==> config.mk <==
export PLATFORM = ihp-sg13g2
export DESIGN_NAME = uart_rx
export DESIGN_NICKNAME = d
export VERILOG_FILES = /design/src/rtl/uart_rx.sv
export SDC_FILE = /design/constraint.sdc
export NUM_CORES = 1
export LEC_CHECK = 0
export BUFFER_PORTS_ARGS = -buffer_cell sg13g2_buf_1
export CAP_MARGIN = 20
export CORE_UTILIZATION = 45
export DETAILED_ROUTE_END_ITERATION = 12
export PLACE_DENSITY = 0.65
export SLEW_MARGIN = 20
export SYNTH_ARGS = -nofsm -noshare
export SYNTH_HDL_FRONTEND = slang
export SYNTH_SLANG_ARGS = --single-unit
==> constraint.sdc <==
create_clock -name user_clock -period 1.9 [get_ports user_clock]
set_input_delay 0.095 -clock user_clock [delete_from_list [all_inputs] [get_ports user_clock]]
set_output_delay 0.095 -clock user_clock [all_outputs]
set_load 0.01 [all_outputs]
==> src/rtl/uart_rx.sv <==
// 8N1 UART receiver, 8x oversampled, with glitch-start rejection and framing errors.
// Define UART_RX_MAJORITY_EN for 2-of-3 majority voting around each sample point.
module uart_rx #(
    parameter int TICK_DIV   = 43,
    parameter int OVERSAMPLE = 8,
    parameter bit MSB_FIRST  = 1'b0
) (
    input  logic       user_clock,
    input  logic       rst,
    input  logic       usb_rs232_rxd,
    output logic [7:0] rx_data,
    output logic       rx_valid,
    output logic       rx_frame_err,
    output logic       rx_busy
);

    localparam int DW = $clog2(TICK_DIV);
    localparam logic [DW-1:0] DIV_MAX = DW'(TICK_DIV - 1);
    localparam logic [2:0] LAST_PH = 3'(OVERSAMPLE - 1);
`ifdef UART_RX_MAJORITY_EN
    localparam logic [2:0] START_PH = 3'd4;
`else
    localparam logic [2:0] START_PH = 3'd3;
`endif

    typedef enum logic [2:0] {
        IDLE,
        START,
        DATA,
        STOP,
        BRK
    } state_t;

    state_t     state, state_n;
    logic       sync1, rxd_s;
    logic [DW-1:0] div;
    logic       tick;
    logic       samp;
    logic [2:0] phase, phase_n;
    logic [2:0] bit_idx, bit_n;
    logic [7:0] shreg, shreg_n;
    logic [7:0] data_n;
    logic       valid_n, err_n;

    always_ff @(posedge user_clock or negedge rst) begin
        if (!rst) begin
            sync1 <= 1'b1;
            rxd_s <= 1'b1;
        end else begin
            sync1 <= usb_rs232_rxd;
            rxd_s <= sync1;
        end
    end

    assign tick = (div == DIV_MAX);

    always_ff @(posedge user_clock or negedge rst) begin
        if (!rst)      div <= '0;
        else if (tick) div <= '0;
        else           div <= div + 1'b1;
    end

`ifdef UART_RX_MAJORITY_EN
    // hist holds rxd_s from the two previous ticks; vote with the current one
    logic [1:0] hist;

    always_ff @(posedge user_clock or negedge rst) begin
        if (!rst)      hist <= 2'b11;
        else if (tick) hist <= {hist[0], rxd_s};
    end

    assign samp = (hist[1] & hist[0]) | (hist[1] & rxd_s) | (hist[0] & rxd_s);
`else
    assign samp = rxd_s;
`endif

    always_ff @(posedge user_clock or negedge rst) begin
        if (!rst) begin
            state        <= IDLE;
            phase        <= '0;
            bit_idx      <= '0;
            shreg        <= '0;
            rx_data      <= 8'h00;
            rx_valid     <= 1'b0;
            rx_frame_err <= 1'b0;
        end else begin
            state        <= state_n;
            phase        <= phase_n;
            bit_idx      <= bit_n;
            shreg        <= shreg_n;
            rx_data      <= data_n;
            rx_valid     <= valid_n;
            rx_frame_err <= err_n;
        end
    end

    always_comb begin
        state_n = state;
        phase_n = phase;
        bit_n   = bit_idx;
        shreg_n = shreg;
        data_n  = rx_data;
        valid_n = 1'b0;
        err_n   = 1'b0;
        unique case (state)
            IDLE: begin
                if (tick && !rxd_s) begin
                    state_n = START;
                    phase_n = '0;
                end
            end
            START: begin
                if (tick) begin
                    if (phase == START_PH) begin
                        if (samp) begin
                            state_n = IDLE;
                        end else begin
                            state_n = DATA;
                            phase_n = '0;
                            bit_n   = '0;
                        end
                    end else begin
                        phase_n = phase + 3'd1;
                    end
                end
            end
            DATA: begin
                if (tick) begin
                    phase_n = phase + 3'd1;
                    if (phase == LAST_PH) begin
                        if (MSB_FIRST) shreg_n = {shreg[6:0], samp};
                        else           shreg_n = {samp, shreg[7:1]};
                        bit_n = bit_idx + 3'd1;
                        if (bit_idx == 3'd7) begin
                            state_n = STOP;
                            phase_n = '0;
                        end
                    end
                end
            end
            STOP: begin
                if (tick) begin
                    if (phase == LAST_PH) begin
                        if (samp) begin
                            data_n  = shreg;
                            valid_n = 1'b1;
                            state_n = IDLE;
                        end else begin
                            err_n   = 1'b1;
                            state_n = BRK;
                        end
                    end else begin
                        phase_n = phase + 3'd1;
                    end
                end
            end
            BRK: begin
                // one error per break: wait for the line to return high
                if (rxd_s) state_n = IDLE;
            end
            default: state_n = IDLE;
        endcase
    end

    assign rx_busy = (state != IDLE);

endmodule
==> results of run 1 <==
cell usage after synthesis, types with 2 or more instances:
cell type	n
sg13g2_a21oi_1	6
sg13g2_nand4_1	3
sg13g2_or2_1	5
sg13g2_xnor2_1	3
sg13g2_a221oi_1	2
sg13g2_nor3_1	3
sg13g2_nor2_1	8
sg13g2_buf_2	3
sg13g2_buf_4	2
sg13g2_inv_1	4
sg13g2_nand3_1	4
sg13g2_nor2b_1	3
sg13g2_a21o_1	3
sg13g2_nor4_2	2
sg13g2_mux2_1	15
sg13g2_o21ai_1	10
sg13g2_and2_1	2
sg13g2_nand3b_1	4
sg13g2_nand2b_1	7
sg13g2_nand2_1	9
sg13g2_dfrbpq_1	35
placed cells by master, fill, tap and decap left out, types with 2 or more instances in the layout:
cell type,n
sg13g2_inv_1,9
sg13g2_buf_1,24
sg13g2_nand2_1,9
sg13g2_dfrbpq_1,35
sg13g2_nor2b_1,3
sg13g2_buf_4,9
sg13g2_or2_1,5
sg13g2_nor3_1,3
sg13g2_a221oi_1,2
sg13g2_nand4_1,3
sg13g2_nor2_1,8
sg13g2_mux2_1,15
sg13g2_nand3b_1,4
sg13g2_nor4_2,2
sg13g2_xnor2_1,3
sg13g2_and2_1,2
sg13g2_o21ai_1,10
sg13g2_a21o_1,3
sg13g2_nand2b_1,7
sg13g2_a21oi_1,6
sg13g2_nand3_1,4
cell families after synthesis:
group | Yosys count
AOI/OAI and AO/OA | 21
xor gates and xnor gates | 4
buffers and inverters | 10
DFF | 35
muxes | 15
and+or+nand+nor | 55
state kept, by name (all words and copies together) (netlist names):
| register | flops |
|---|---|
| sync1 | 1 |
| bit_idx | 3 |
| state | 3 |
| rxd_s | 1 |
| rx_valid | 1 |
| shreg | 8 |
| div | 6 |
| rx_data | 8 |
| phase | 3 |
| rx_frame_err | 1 |
layout make-up:
type,count,area share (%)
clock inverters,5,0.861
clock buffers,9,4.13
multi-input cells,95,34.0
repair buffers,25,6.03
flip-flops and latches,35,54.2
inverters,4,0.689
how the worst max path moves through the flow:
stage               cells past startpoint          to     start  slack [ns]
floorplan                               5    shreg[1]    div[0]        0.79
global placement                        5  rx_data[3]  phase[0]        0.49
detailed placement                      5  rx_data[3]  phase[0]        0.46
CTS                                     5  rx_data[3]  phase[0]        0.45
global route                            5  rx_data[3]  phase[0]        0.31
finish                                  5  rx_data[3]  phase[0]        0.47
power by group:
part / switching [mW] / internal (mW) / total (mW)
Clock: 0.172 / 0.181 / 0.354
Combinational: 0.0142 / 0.00751 / 0.0217
Sequential: 0.00191 / 0.989 / 0.991
Total: 0.188 / 1.18 / 1.37
repair_timing:
action,CTS,global route
endpoints found under the hold margin,1,0
hold buffers,1,0
setup buffers,0,0
worst register-to-register path, stage by stage, from the launching register on:
cell and delay [ns]:
sg13g2_dfrbpq_1 0.23, sg13g2_and2_1 0.17, sg13g2_nand4_1 0.26, sg13g2_nor4_2 0.20
sg13g2_buf_1 0.25, sg13g2_mux2_1 0.21
stage by stage:
stage                     setup slack [ns]  instances  power [mW]  area, µm²  hold WS, ns
after floorplan                      0.792        140        1.01       2880        0.146
after global placement               0.487        158        1.02       2990        0.187
after detailed placement             0.464        158        1.02       2990        0.186
after CTS                            0.446        173        1.38       3160        0.173
after global routing                 0.310        173        1.40       3160        0.164
final                                0.465        173        1.37       3160        0.167
metal layers:
| layer | vias up | global-route usage [%] |
|---|---|---|
| Metal2 | 455 | 11.4 |
| Metal4 | 4 | 0 |
| Metal5 | - | 0 |
| Metal1 | 583 | - |
| Metal3 | 23 | 6.86 |
==> impl_results.html, run 1 <==
<table>
<tr><th>Metric</th><th>Value</th></tr>
<tr><th colspan="2">Synth</th></tr>
<tr><td>Complex-gate fraction of the synthesized area</td><td>7.38%</td></tr>
<tr><td>Net count after synthesis</td><td>143</td></tr>
<tr><td>Portion of the post-synthesis area used by sequential elements</td><td>59.6%</td></tr>
<tr><td>Synth Register Bits</td><td>35</td></tr>
<tr><td>Leading cell types by total area after synthesis</td><td>sg13g2_dfrbpq_1 60%, sg13g2_mux2_1 9.5%, sg13g2_o21ai_1 3.2%, sg13g2_nand2_1 2.3%, sg13g2_nand2b_1 2.2%</td></tr>
<tr><td>Synthesized area per cell</td><td>20.5 µm²</td></tr>
<tr><td>Basic-gate share of the synthesized area counting and, or, nand and nor cells</td><td>18.5%</td></tr>
<tr><td>Mux contribution to synthesized area</td><td>9.46%</td></tr>
<tr><td>Count of different cell masters after synthesis</td><td>28</td></tr>
<tr><td>YS warnings</td><td>1</td></tr>
<tr><td>Largest family of logic cells by synthesized area</td><td>simple AND/OR/NAND/NOR gates</td></tr>
<tr><td>Synthesized instance count</td><td>140</td></tr>
<tr><td>Top cell type's share of synthesized area</td><td>59.6%</td></tr>
<tr><td>Xor and xnor fraction of the mapped netlist area</td><td>2.02%</td></tr>
<tr><td>Ys flop type</td><td>sg13g2_dfrbpq_1</td></tr>
<tr><td>Cell taking the most area after synthesis</td><td>sg13g2_dfrbpq_1</td></tr>
<tr><td>Area of the mapped netlist</td><td>0.00288 mm²</td></tr>
<tr><th colspan="2">Global route</th></tr>
<tr><td>Largest net degree at the start of global routing</td><td>9</td></tr>
<tr><td>Antenna violations before repair</td><td>0</td></tr>
<tr><td>GRT Residual Overflow</td><td>0</td></tr>
<tr><td>Overall track demand over capacity in global routing</td><td>4.42%</td></tr>
<tr><td>Number of global-route vias before repair</td><td>1052</td></tr>
<tr><td>First-pass GRT wire length</td><td>6.29 mm</td></tr>
<tr><th colspan="2">Worst setup path</th></tr>
<tr><td>Reg-to-reg critical path startpoint</td><td>phase[0]</td></tr>
<tr><td>Endpoint arrival time on the critical path</td><td>1.53 ns</td></tr>
<tr><td>Reg-to-reg critical path endpoint</td><td>rx_data[3]</td></tr>
<tr><td>WP buf/inv</td><td>1</td></tr>
<tr><td>Length in cells of the worst reg-to-reg path</td><td>5</td></tr>
<tr><td>Peak fanout along the critical path</td><td>8</td></tr>
<tr><td>Required @ worst endpoint</td><td>2.00 ns</td></tr>
<tr><td>Startpoint Class</td><td>flop</td></tr>
<tr><td>Setup Crit Path Kind</td><td>flop to flop</td></tr>
<tr><td>Flop2flop setup slack</td><td>0.47 ns</td></tr>
<tr><td>Kind of cell with the highest combined delay on the critical path</td><td>simple AND/OR/NAND/NOR gates</td></tr>
<tr><td>Max stage delay cell, worst path</td><td>sg13g2_nand4_1</td></tr>
<tr><td>Capturing element type of the critical path</td><td>flop</td></tr>
<tr><td>Cells traversed along the worst timing path</td><td>and2_1, nand4_1, nor4_2, buf_1, mux2_1</td></tr>
<tr><td>Crit-path max cell delay</td><td>0.26 ns</td></tr>
<tr><th colspan="2">Layout</th></tr>
<tr><td>Sequential standard cell area</td><td>0.00171 mm²</td></tr>
<tr><td>Count of nets after finishing</td><td>173</td></tr>
<tr><td>Total inserted antenna cells</td><td>0</td></tr>
<tr><td>Ratio of cells with drive above 1 in the final layout</td><td>6.36%</td></tr>
<tr><td>Post-synthesis to final-layout area growth</td><td>9.91%</td></tr>
<tr><td>Core occupancy in the finished layout</td><td>52.5%</td></tr>
<tr><td>Area occupied by multi-input gates</td><td>0.00108 mm²</td></tr>
<tr><td>Fillcell total</td><td>334</td></tr>
<tr><th colspan="2">Clock network</th></tr>
<tr><td>Maximum number of buffers from clock root to sink</td><td>2</td></tr>
<tr><td>CTS sink count</td><td>35</td></tr>
<tr><td>Clock tree from TritonCTS</td><td>done</td></tr>
<tr><td>Number of CTS-inserted buffers</td><td>9</td></tr>
<tr><td>Clock latency at the later pin of the worst-skew pair</td><td>0.22 ns</td></tr>
<tr><td>Clock transition at path regs</td><td>0.04 ns</td></tr>
<tr><td>PostCTS Resize Cnt</td><td>0</td></tr>
<tr><td>Library cell used as clock root buffer</td><td>sg13g2_buf_4</td></tr>
<tr><td>CTS H-tree depth</td><td>3</td></tr>
<tr><th colspan="2">Die</th></tr>
<tr><td>Tapcells inserted</td><td>0</td></tr>
<tr><td>Full die area</td><td>0.0132 mm²</td></tr>
<tr><td>Cell Rows</td><td>20</td></tr>
<tr><td>Die Span Y</td><td>115 µm</td></tr>
<tr><td>Area of the core</td><td>0.00602 mm²</td></tr>
<tr><td>Ports placed on the boundary</td><td>14</td></tr>
<tr><td>Width of the die</td><td>115 µm</td></tr>
<tr><td>Initial cell density of the core</td><td>47.7%</td></tr>
<tr><th colspan="2">Routing</th></tr>
<tr><td>Number of remaining DRC errors</td><td>0</td></tr>
<tr><td>Avg WL per Cell</td><td>22.2 µm</td></tr>
<tr><td>Metal3 WL</td><td>1.71 mm</td></tr>
<tr><td>First DRT Iteration DRCs</td><td>40</td></tr>
<tr><td>Vias per cell</td><td>6.16</td></tr>
<tr><td>Highest signal layer in the routed design</td><td>Metal5</td></tr>
<tr><td>Total wire length</td><td>3.85 mm</td></tr>
<tr><td>Post-route antenna net violation count</td><td>0</td></tr>
<tr><td>Number of detailed-routing iterations run before antenna repair</td><td>4</td></tr>
<tr><td>Total Metal4 wirelength after detailed routing</td><td>106 µm</td></tr>
<tr><td>Metal2 Wirelength</td><td>2.00 mm</td></tr>
<tr><td>Number of vias after detailed routing</td><td>1065</td></tr>
<tr><th colspan="2">STA</th></tr>
<tr><td>Layout Skew</td><td>0.00645 ns</td></tr>
<tr><td>Min cycle time layout</td><td>1.43 ns</td></tr>
<tr><td>Count of endpoints failing hold in the final timing report</td><td>0</td></tr>
<tr><td>Top achievable clock speed</td><td>697 MHz</td></tr>
<tr><td>Relative slew slack</td><td>88.9%</td></tr>
<tr><td>Max Slew Vio Count</td><td>0</td></tr>
<tr><td>Actual slew at the worst max-slew pin</td><td>0.279 ns</td></tr>
<tr><td>Number of max-fanout violations in the final report</td><td>0</td></tr>
<tr><td>Total setup violations reported at the end of the flow</td><td>0</td></tr>
<tr><td>Unrepaired setup endpoints after global routing</td><td>no</td></tr>
<tr><td>Period utilisation layout</td><td>75.5%</td></tr>
<tr><td>Fin Setup TNS</td><td>0 ns</td></tr>
<tr><th colspan="2">Place</th></tr>
<tr><td>Count of buffers inserted at the top-level ports</td><td>13</td></tr>
<tr><td>HPWL Detailed</td><td>2.89 mm</td></tr>
<tr><td>Final weighted congestion in routability-driven placement</td><td>0.456</td></tr>
<tr><th colspan="2">Run status</th></tr>
<tr><td>Outcome</td><td>finished, final reports clean</td></tr>
<tr><th colspan="2">Power and ir drop</th></tr>
<tr><td>Maximum vdd ir drop</td><td>1.66 mV</td></tr>
<tr><td>Leak</td><td>193 nW</td></tr>
<tr><td>Power per cell area</td><td>432 mW/mm²</td></tr>
<tr><th colspan="2">Hold path</th></tr>
<tr><td>Hold crit path type</td><td>primary input to asynchronous set/reset pin</td></tr>
<tr><th colspan="2">Flow run</th></tr>
<tr><td>Number of max-capacitance violations reported</td><td>0</td></tr>
</table>
Power figures use the tool's default switching activity.
==> inputs of run 2 (changes only) <==
ABC_AREA = 1   (was not set)
PLACE_DENSITY = not set   (was 0.65)
clock period = 1.4 ns   (was 1.9 ns; I/O delays follow)
==> impl_results.html, run 2 <==
<table>
<tr><th>Metric</th><th>Value</th></tr>
<tr><th colspan="2">Place</th></tr>
<tr><td>Cells after DPL</td><td>214</td></tr>
<tr><td>Post-placement cell area</td><td>0.00317 mm²</td></tr>
<tr><td>Final weighted congestion in routability-driven placement</td><td>0.452</td></tr>
<tr><td>Count of buffers inserted at the top-level ports</td><td>13</td></tr>
<tr><td>HPWL Detailed</td><td>3.35 mm</td></tr>
<tr><th colspan="2">Layout</th></tr>
<tr><td>Core occupancy in the finished layout</td><td>51.3%</td></tr>
<tr><td>Count of placed standard cells in the final layout, fillers left out</td><td>229</td></tr>
<tr><td>Biggest regs</td><td>rx_data (8), shreg (8), div (6)</td></tr>
<tr><td>Leading cell type in the layout, fill and taps excluded</td><td>sg13g2_nand2_1</td></tr>
<tr><td>Count of nets after finishing</td><td>229</td></tr>
<tr><td>Ratio of cells with drive above 1 in the final layout</td><td>10.5%</td></tr>
<tr><td>Post-synthesis to final-layout area growth</td><td>8.67%</td></tr>
<tr><td>Final Instance Area</td><td>0.00334 mm²</td></tr>
<tr><td>Top library cells by usage in the layout, fill and taps aside</td><td>52 x sg13g2_nand2_1, 35 x sg13g2_dfrbpq_1, 24 x sg13g2_inv_1</td></tr>
<tr><td>Total inserted antenna cells</td><td>0</td></tr>
<tr><th colspan="2">Routing</th></tr>
<tr><td>Vias per cell</td><td>5.62</td></tr>
<tr><td>Number of detailed-routing iterations run before antenna repair</td><td>4</td></tr>
<tr><td>Number of vias after detailed routing</td><td>1286</td></tr>
<tr><td>Total Metal4 wirelength after detailed routing</td><td>112 µm</td></tr>
<tr><td>Total wire length</td><td>4.37 mm</td></tr>
<tr><td>Avg WL per Cell</td><td>19.1 µm</td></tr>
<tr><td>Metal3 WL</td><td>1.84 mm</td></tr>
<tr><td>Post-route antenna net violation count</td><td>0</td></tr>
<tr><td>First DRT Iteration DRCs</td><td>51</td></tr>
<tr><td>Number of remaining DRC errors</td><td>0</td></tr>
<tr><td>Metal2 Wirelength</td><td>2.42 mm</td></tr>
<tr><th colspan="2">Synth</th></tr>
<tr><td>Ys flop type</td><td>sg13g2_dfrbpq_1</td></tr>
<tr><td>Basic-gate share of the synthesized area counting and, or, nand and nor cells</td><td>27.4%</td></tr>
<tr><td>Area of the mapped netlist</td><td>0.00308 mm²</td></tr>
<tr><td>Most frequently used cell type in the post-synthesis netlist</td><td>sg13g2_nand2_1</td></tr>
<tr><td>Synthesized area per cell</td><td>15.9 µm²</td></tr>
<tr><td>Largest family of logic cells by synthesized area</td><td>simple AND/OR/NAND/NOR gates</td></tr>
<tr><td>Top cell type's share of synthesized area</td><td>55.7%</td></tr>
<tr><td>YS warnings</td><td>1</td></tr>
<tr><td>Leading cell types by total area after synthesis</td><td>sg13g2_dfrbpq_1 56%, sg13g2_nand2_1 12%, sg13g2_o21ai_1 5.0%, sg13g2_nand3_1 4.4%, sg13g2_nor2_1 4.0%</td></tr>
<tr><td>Cell taking the most area after synthesis</td><td>sg13g2_dfrbpq_1</td></tr>
<tr><td>Xor and xnor fraction of the mapped netlist area</td><td>1.89%</td></tr>
<tr><td>Synth Register Bits</td><td>35</td></tr>
<tr><td>Count of different cell masters after synthesis</td><td>23</td></tr>
<tr><td>Portion of the post-synthesis area used by sequential elements</td><td>55.7%</td></tr>
<tr><td>Synthesized instance count</td><td>193</td></tr>
<tr><td>Synth top cells by count</td><td>52 x sg13g2_nand2_1, 35 x sg13g2_dfrbpq_1, 19 x sg13g2_inv_1</td></tr>
<tr><td>Complex-gate fraction of the synthesized area</td><td>7.37%</td></tr>
<tr><td>Net count after synthesis</td><td>196</td></tr>
<tr><td>Mux contribution to synthesized area</td><td>0%</td></tr>
<tr><th colspan="2">STA</th></tr>
<tr><td>Total setup violations reported at the end of the flow</td><td>0</td></tr>
<tr><td>Fin Setup TNS</td><td>0 ns</td></tr>
<tr><td>Min cycle time layout</td><td>1.18 ns</td></tr>
<tr><td>Layout Skew</td><td>0.00366 ns</td></tr>
<tr><td>Top achievable clock speed</td><td>850 MHz</td></tr>
<tr><td>Max Slew Vio Count</td><td>0</td></tr>
<tr><td>Count of endpoints failing hold in the final timing report</td><td>0</td></tr>
<tr><td>Relative slew slack</td><td>89.2%</td></tr>
<tr><td>Unrepaired setup endpoints after global routing</td><td>no</td></tr>
<tr><td>Actual slew at the worst max-slew pin</td><td>0.270 ns</td></tr>
<tr><td>Number of max-fanout violations in the final report</td><td>0</td></tr>
<tr><td>Period utilisation layout</td><td>84.1%</td></tr>
<tr><th colspan="2">Clock network</th></tr>
<tr><td>CTS sink count</td><td>35</td></tr>
<tr><td>Clock tree from TritonCTS</td><td>done</td></tr>
<tr><td>Hold Buf Count CTS</td><td>1</td></tr>
<tr><td>Number of buffers added for setup after CTS</td><td>0</td></tr>
<tr><td>Number of CTS-inserted buffers</td><td>9</td></tr>
<tr><td>Clock transition at path regs</td><td>0.04 ns</td></tr>
<tr><td>Maximum number of buffers from clock root to sink</td><td>2</td></tr>
<tr><td>Clock latency at the later pin of the worst-skew pair</td><td>0.22 ns</td></tr>
<tr><td>CTS H-tree depth</td><td>3</td></tr>
<tr><td>Library cell used as clock root buffer</td><td>sg13g2_buf_4</td></tr>
<tr><td>PostCTS Resize Cnt</td><td>0</td></tr>
<tr><th colspan="2">Global route</th></tr>
<tr><td>Global routing usage on Metal2</td><td>12.5%</td></tr>
<tr><td>Number of global-route vias before repair</td><td>1308</td></tr>
<tr><td>Largest net degree at the start of global routing</td><td>9</td></tr>
<tr><td>GRT Residual Overflow</td><td>0</td></tr>
<tr><td>Antenna violations before repair</td><td>0</td></tr>
<tr><td>Routing usage on Metal4</td><td>0.138%</td></tr>
<tr><td>Metal3 GRT Util</td><td>7.41%</td></tr>
<tr><td>Overall track demand over capacity in global routing</td><td>4.84%</td></tr>
<tr><td>Most utilized layer in the global route result</td><td>Metal2</td></tr>
<tr><td>First-pass GRT wire length</td><td>7.29 mm</td></tr>
<tr><th colspan="2">Power and ir drop</th></tr>
<tr><td>Power per cell area</td><td>553 mW/mm²</td></tr>
<tr><td>Maximum vdd ir drop</td><td>3.70 mV</td></tr>
<tr><td>Sum of internal, switching and leakage power</td><td>1.85 mW</td></tr>
<tr><td>Leak</td><td>208 nW</td></tr>
<tr><th colspan="2">Worst setup path</th></tr>
<tr><td>Flop2flop setup slack</td><td>0.22 ns</td></tr>
<tr><td>Peak fanout along the critical path</td><td>8</td></tr>
<tr><td>Capturing element type of the critical path</td><td>flop</td></tr>
<tr><td>Reg-to-reg critical path endpoint</td><td>rx_data[7]</td></tr>
<tr><td>Max stage delay cell, worst path</td><td>sg13g2_dfrbpq_1</td></tr>
<tr><td>Length in cells of the worst reg-to-reg path</td><td>6</td></tr>
<tr><td>Setup Crit Path Kind</td><td>flop to flop</td></tr>
<tr><td>Cells traversed along the worst timing path</td><td>nand3_1, buf_1, nor2_2, nand3_1, buf_1, o21ai_1</td></tr>
<tr><td>Reg-to-reg critical path startpoint</td><td>phase[0]</td></tr>
<tr><td>Required @ worst endpoint</td><td>1.48 ns</td></tr>
<tr><td>Crit-path max cell delay</td><td>0.24 ns</td></tr>
<tr><td>Endpoint arrival time on the critical path</td><td>1.26 ns</td></tr>
<tr><td>Startpoint Class</td><td>flop</td></tr>
<tr><th colspan="2">Die</th></tr>
<tr><td>Initial cell density of the core</td><td>47.2%</td></tr>
<tr><td>Die Span Y</td><td>118 µm</td></tr>
<tr><td>Full die area</td><td>0.0139 mm²</td></tr>
<tr><td>Width of the die</td><td>118 µm</td></tr>
<tr><td>Cell Rows</td><td>21</td></tr>
<tr><td>Tapcells inserted</td><td>0</td></tr>
<tr><td>Area of the core</td><td>0.00652 mm²</td></tr>
<tr><td>Ports placed on the boundary</td><td>14</td></tr>
<tr><th colspan="2">Flow run</th></tr>
<tr><td>Number of max-capacitance violations reported</td><td>0</td></tr>
<tr><th colspan="2">Hold path</th></tr>
<tr><td>Hold crit path type</td><td>primary input to asynchronous set/reset pin</td></tr>
<tr><th colspan="2">Run status</th></tr>
<tr><td>Outcome</td><td>finished, final reports clean</td></tr>
</table>
## run 2: cell types whose count changed after synthesis, moves of 7 or more
| cell | previous run | this run |
|---|---|---|
| sg13g2_o21ai_1 | 10 | 17 |
| sg13g2_nand2_1 | 9 | 52 |
| sg13g2_nand3_1 | 4 | 15 |
| sg13g2_mux2_1 | 15 | 0 |
| sg13g2_inv_1 | 4 | 19 |
| sg13g2_nor2_1 | 8 | 17 |
## run 2: cell families after synthesis
| group | after synthesis |
|---|---|
| and+or+nand+nor | 103 |
| DFF | 35 |
| buffers and inverters | 27 |
| AOI/OAI and AO/OA | 24 |
| xor gates and xnor gates | 4 |
## run 2: layout make-up
type,count,area [µm²]
fillers,396,3170
flip-flops and latches,35,1710
multi-input cells,131,1130
inverters,23,136
clock inverters,5,27.2
clock buffers,9,131
repair buffers,26,207
## run 2: layer usage
metal   vias to the layer above  part of all wire (%)
Metal1                      712                     -
Metal2                      558                    55
Metal3                       16                    42
Metal4                        0                   2.6
Metal5                        -                     0
## run 2: worst max path at each step
stage	cells past startpoint	slack, ns	start	end
2_1_floorplan	7	0.45	div[0]	rx_data[1]
4_1_cts	6	0.21	phase[0]	rx_data[7]
3_5_place_dp	6	0.24	phase[0]	rx_data[7]
6_report	6	0.22	phase[0]	rx_data[7]
3_3_place_gp	6	0.29	phase[0]	rx_data[6]
5_1_grt	7	0.11	div[0]	shreg[0]
## run 2: critical path, delay by kind of cell (launching register included)
kind | cells | cell delay [ns]
flip-flops | 1 | 0.24
AND/OR/NAND/NOR | 3 | 0.37
AO/OA/AOI/OAI | 1 | 0.12
buffers and inverters | 2 | 0.31
## run 2: power breakdown
part | switching [mW] | total (mW) | internal (mW)
registers | 0.00277 | 1.35 | 1.34
logic | 0.0231 | 0.0326 | 0.00957
clock network | 0.224 | 0.470 | 0.246
## run 2: stage by stage
stage / worst slack (ns) / hold WS (ns)
floorplan: 0.453 / 0.121
global placement: 0.293 / 0.179
detailed placement: 0.237 / 0.178
CTS: 0.206 / 0.0977
global route: 0.112 / 0.0909
finish: 0.223 / 0.104
==> inputs of run 3 (changes only) <==
clock period = 1.1 ns   (was 1.4 ns; I/O delays follow)
==> impl_results.html, run 3 (synthesis results as in run 2) <==
<table>
<tr><th>Metric</th><th>Value</th></tr>
<tr><th colspan="2">Die</th></tr>
<tr><td>Full die area</td><td>0.0139 mm²</td></tr>
<tr><td>Area of the core</td><td>0.00652 mm²</td></tr>
<tr><td>Width of the die</td><td>118 µm</td></tr>
<tr><td>Tapcells inserted</td><td>0</td></tr>
<tr><td>Ports placed on the boundary</td><td>14</td></tr>
<tr><td>Cell Rows</td><td>21</td></tr>
<tr><td>Die Span Y</td><td>118 µm</td></tr>
<tr><td>Initial cell density of the core</td><td>47.2%</td></tr>
<tr><th colspan="2">STA</th></tr>
<tr><td>Number of max-fanout violations in the final report</td><td>0</td></tr>
<tr><td>Layout Skew</td><td>0.00313 ns</td></tr>
<tr><td>Smallest setup slack after layout</td><td>0.0522 ns</td></tr>
<tr><td>Fin Setup TNS</td><td>0 ns</td></tr>
<tr><td>Max Slew Vio Count</td><td>0</td></tr>
<tr><td>Count of endpoints failing hold in the final timing report</td><td>0</td></tr>
<tr><td>Period utilisation layout</td><td>95.3%</td></tr>
<tr><td>Worst hold margin</td><td>0.157 ns</td></tr>
<tr><td>Min cycle time layout</td><td>1.05 ns</td></tr>
<tr><td>Top achievable clock speed</td><td>954 MHz</td></tr>
<tr><td>Relative slew slack</td><td>90.1%</td></tr>
<tr><td>Total setup violations reported at the end of the flow</td><td>0</td></tr>
<tr><td>Actual slew at the worst max-slew pin</td><td>0.247 ns</td></tr>
<tr><th colspan="2">Clock network</th></tr>
<tr><td>Library cell used as clock root buffer</td><td>sg13g2_buf_4</td></tr>
<tr><td>Clock transition at path regs</td><td>0.04 ns</td></tr>
<tr><td>Clock latency at the later pin of the worst-skew pair</td><td>0.22 ns</td></tr>
<tr><td>Maximum number of buffers from clock root to sink</td><td>2</td></tr>
<tr><td>Clock tree from TritonCTS</td><td>done</td></tr>
<tr><td>CTS H-tree depth</td><td>3</td></tr>
<tr><td>Number of CTS-inserted buffers</td><td>9</td></tr>
<tr><td>CTS sink count</td><td>35</td></tr>
<tr><th colspan="2">Global route</th></tr>
<tr><td>Largest net degree at the start of global routing</td><td>9</td></tr>
<tr><td>Most utilized layer in the global route result</td><td>Metal2</td></tr>
<tr><td>Number of global-route vias before repair</td><td>1350</td></tr>
<tr><td>Antenna violations before repair</td><td>0</td></tr>
<tr><td>Metal3 GRT Util</td><td>7.41%</td></tr>
<tr><td>Overall track demand over capacity in global routing</td><td>5.27%</td></tr>
<tr><td>GRT Residual Overflow</td><td>0</td></tr>
<tr><td>Routing usage on Metal4</td><td>0%</td></tr>
<tr><td>First-pass GRT wire length</td><td>8.09 mm</td></tr>
<tr><td>Global routing usage on Metal2</td><td>14.6%</td></tr>
<tr><th colspan="2">Power and ir drop</th></tr>
<tr><td>Power per cell area</td><td>674 mW/mm²</td></tr>
<tr><td>Maximum vdd ir drop</td><td>6.28 mV</td></tr>
<tr><td>Leak</td><td>198 nW</td></tr>
<tr><th colspan="2">Place</th></tr>
<tr><td>Final weighted congestion in routability-driven placement</td><td>0.453</td></tr>
<tr><td>HPWL Detailed</td><td>3.65 mm</td></tr>
<tr><td>Worst-case setup slack after placement</td><td>0.0151 ns</td></tr>
<tr><td>Count of buffers inserted at the top-level ports</td><td>13</td></tr>
<tr><td>Post-placement cell area</td><td>0.00320 mm²</td></tr>
<tr><th colspan="2">Routing</th></tr>
<tr><td>Number of vias after detailed routing</td><td>1388</td></tr>
<tr><td>Number of remaining DRC errors</td><td>0</td></tr>
<tr><td>Post-route antenna net violation count</td><td>0</td></tr>
<tr><td>Total wire length</td><td>4.91 mm</td></tr>
<tr><td>Avg WL per Cell</td><td>20.1 µm</td></tr>
<tr><td>Vias per cell</td><td>5.69</td></tr>
<tr><td>Number of detailed-routing iterations run before antenna repair</td><td>4</td></tr>
<tr><td>First DRT Iteration DRCs</td><td>131</td></tr>
<tr><th colspan="2">Layout</th></tr>
<tr><td>Core occupancy in the finished layout</td><td>53.9%</td></tr>
<tr><td>Final Instance Area</td><td>0.00351 mm²</td></tr>
<tr><td>Leading cell type in the layout, fill and taps excluded</td><td>sg13g2_nand2_1</td></tr>
<tr><td>Fillcell total</td><td>387</td></tr>
<tr><td>Top library cells by usage in the layout, fill and taps aside</td><td>50 x sg13g2_nand2_1, 33 x sg13g2_buf_1, 28 x sg13g2_dfrbpq_1</td></tr>
<tr><td>Total inserted antenna cells</td><td>0</td></tr>
<tr><td>Count of nets after finishing</td><td>244</td></tr>
<tr><td>Post-synthesis to final-layout area growth</td><td>14.1%</td></tr>
<tr><td>Ratio of cells with drive above 1 in the final layout</td><td>17.6%</td></tr>
<tr><td>Biggest regs</td><td>rx_data (8), shreg (8), div (6)</td></tr>
<tr><th colspan="2">Worst setup path</th></tr>
<tr><td>Required @ worst endpoint</td><td>1.18 ns</td></tr>
<tr><td>Length in cells of the worst reg-to-reg path</td><td>6</td></tr>
<tr><td>Startpoint Class</td><td>flop</td></tr>
<tr><td>Peak fanout along the critical path</td><td>6</td></tr>
<tr><td>Endpoint arrival time on the critical path</td><td>1.13 ns</td></tr>
<tr><td>Capturing element type of the critical path</td><td>flop</td></tr>
<tr><td>Setup Crit Path Kind</td><td>flop to flop</td></tr>
<tr><td>Flop2flop setup slack</td><td>0.05 ns</td></tr>
<tr><td>Reg-to-reg critical path endpoint</td><td>shreg[2]</td></tr>
<tr><td>Reg-to-reg critical path startpoint</td><td>state[0]</td></tr>
<tr><th colspan="2">Flow run</th></tr>
<tr><td>Number of max-capacitance violations reported</td><td>0</td></tr>
<tr><th colspan="2">Run status</th></tr>
<tr><td>Outcome</td><td>finished, final reports clean</td></tr>
<tr><th colspan="2">Hold path</th></tr>
<tr><td>Hold crit path type</td><td>primary input to asynchronous set/reset pin</td></tr>
</table>
## run 3: cell count changes in the layout (fill, tap and decap cells not counted), moves of 3 or more
| cell | previous run | this run |
|---|---|---|
| sg13g2_dfrbpq_1 | 35 | 28 |
| sg13g2_buf_1 | 23 | 33 |
| sg13g2_dfrbpq_2 | 0 | 7 |
| sg13g2_buf_2 | 1 | 4 |
## run 3: power breakdown
group	switching [mW]	internal [mW]
registers	0.00188	1.71
logic	0.0336	0.0121
clock network	0.295	0.313
## run 3: layout make-up
type	count	area (µm²)	share of cell area [%]
multi-input cells	131	1150	32.8
clock inverters	5	27.2	0.775
inverters	23	140	3.98
repair buffers	41	336	9.56
clock buffers	9	131	3.72
flip-flops and latches	35	1730	49.2
## run 3: per-stage QoR
stage / std cells / power [mW]
6_report: 244 / 2.37
5_1_grt: 244 / 2.45
4_1_cts: 232 / 2.39
3_5_place_dp: 217 / 1.77
3_3_place_gp: 217 / 1.77
2_1_floorplan: 193 / 1.75
## run 3: worst max-delay path: stages, from the launching register on
cell	delay [ns]
sg13g2_dfrbpq_2	0.20
sg13g2_buf_1	0.08
sg13g2_nor3_2	0.18
sg13g2_nand3_1	0.15
sg13g2_buf_2	0.12
sg13g2_buf_4	0.09
sg13g2_o21ai_1	0.10
## run 3: how the worst max path moves through the flow
stage,end,slack (ns),startpoint
final,shreg[2],0.05,state[0]
after global routing,rx_data[6],-0.02,state[0]
after CTS,rx_data[6],0.0005,state[1]
after detailed placement,rx_data[3],0.02,state[1]
after global placement,shreg[7],0.06,phase[2]
after floorplan,rx_data[1],0.15,div[0]
## run 3: metal layers
layer	wire [µm]	share of wire, %	up-vias
Metal1	-	-	747
Metal5	0	0	-
Metal2	2780	57	602
Metal4	201	4.1	0
Metal3	1930	39	39
## run 3: repair_timing
action                                  in CTS  in global routing
hold buffers                                 1                  0
endpoints found under the setup margin       2                 25
resized for setup                            1                 16
endpoints found under the hold margin        1                  0
pin swaps                                    0                 10
setup buffers                                0                 12
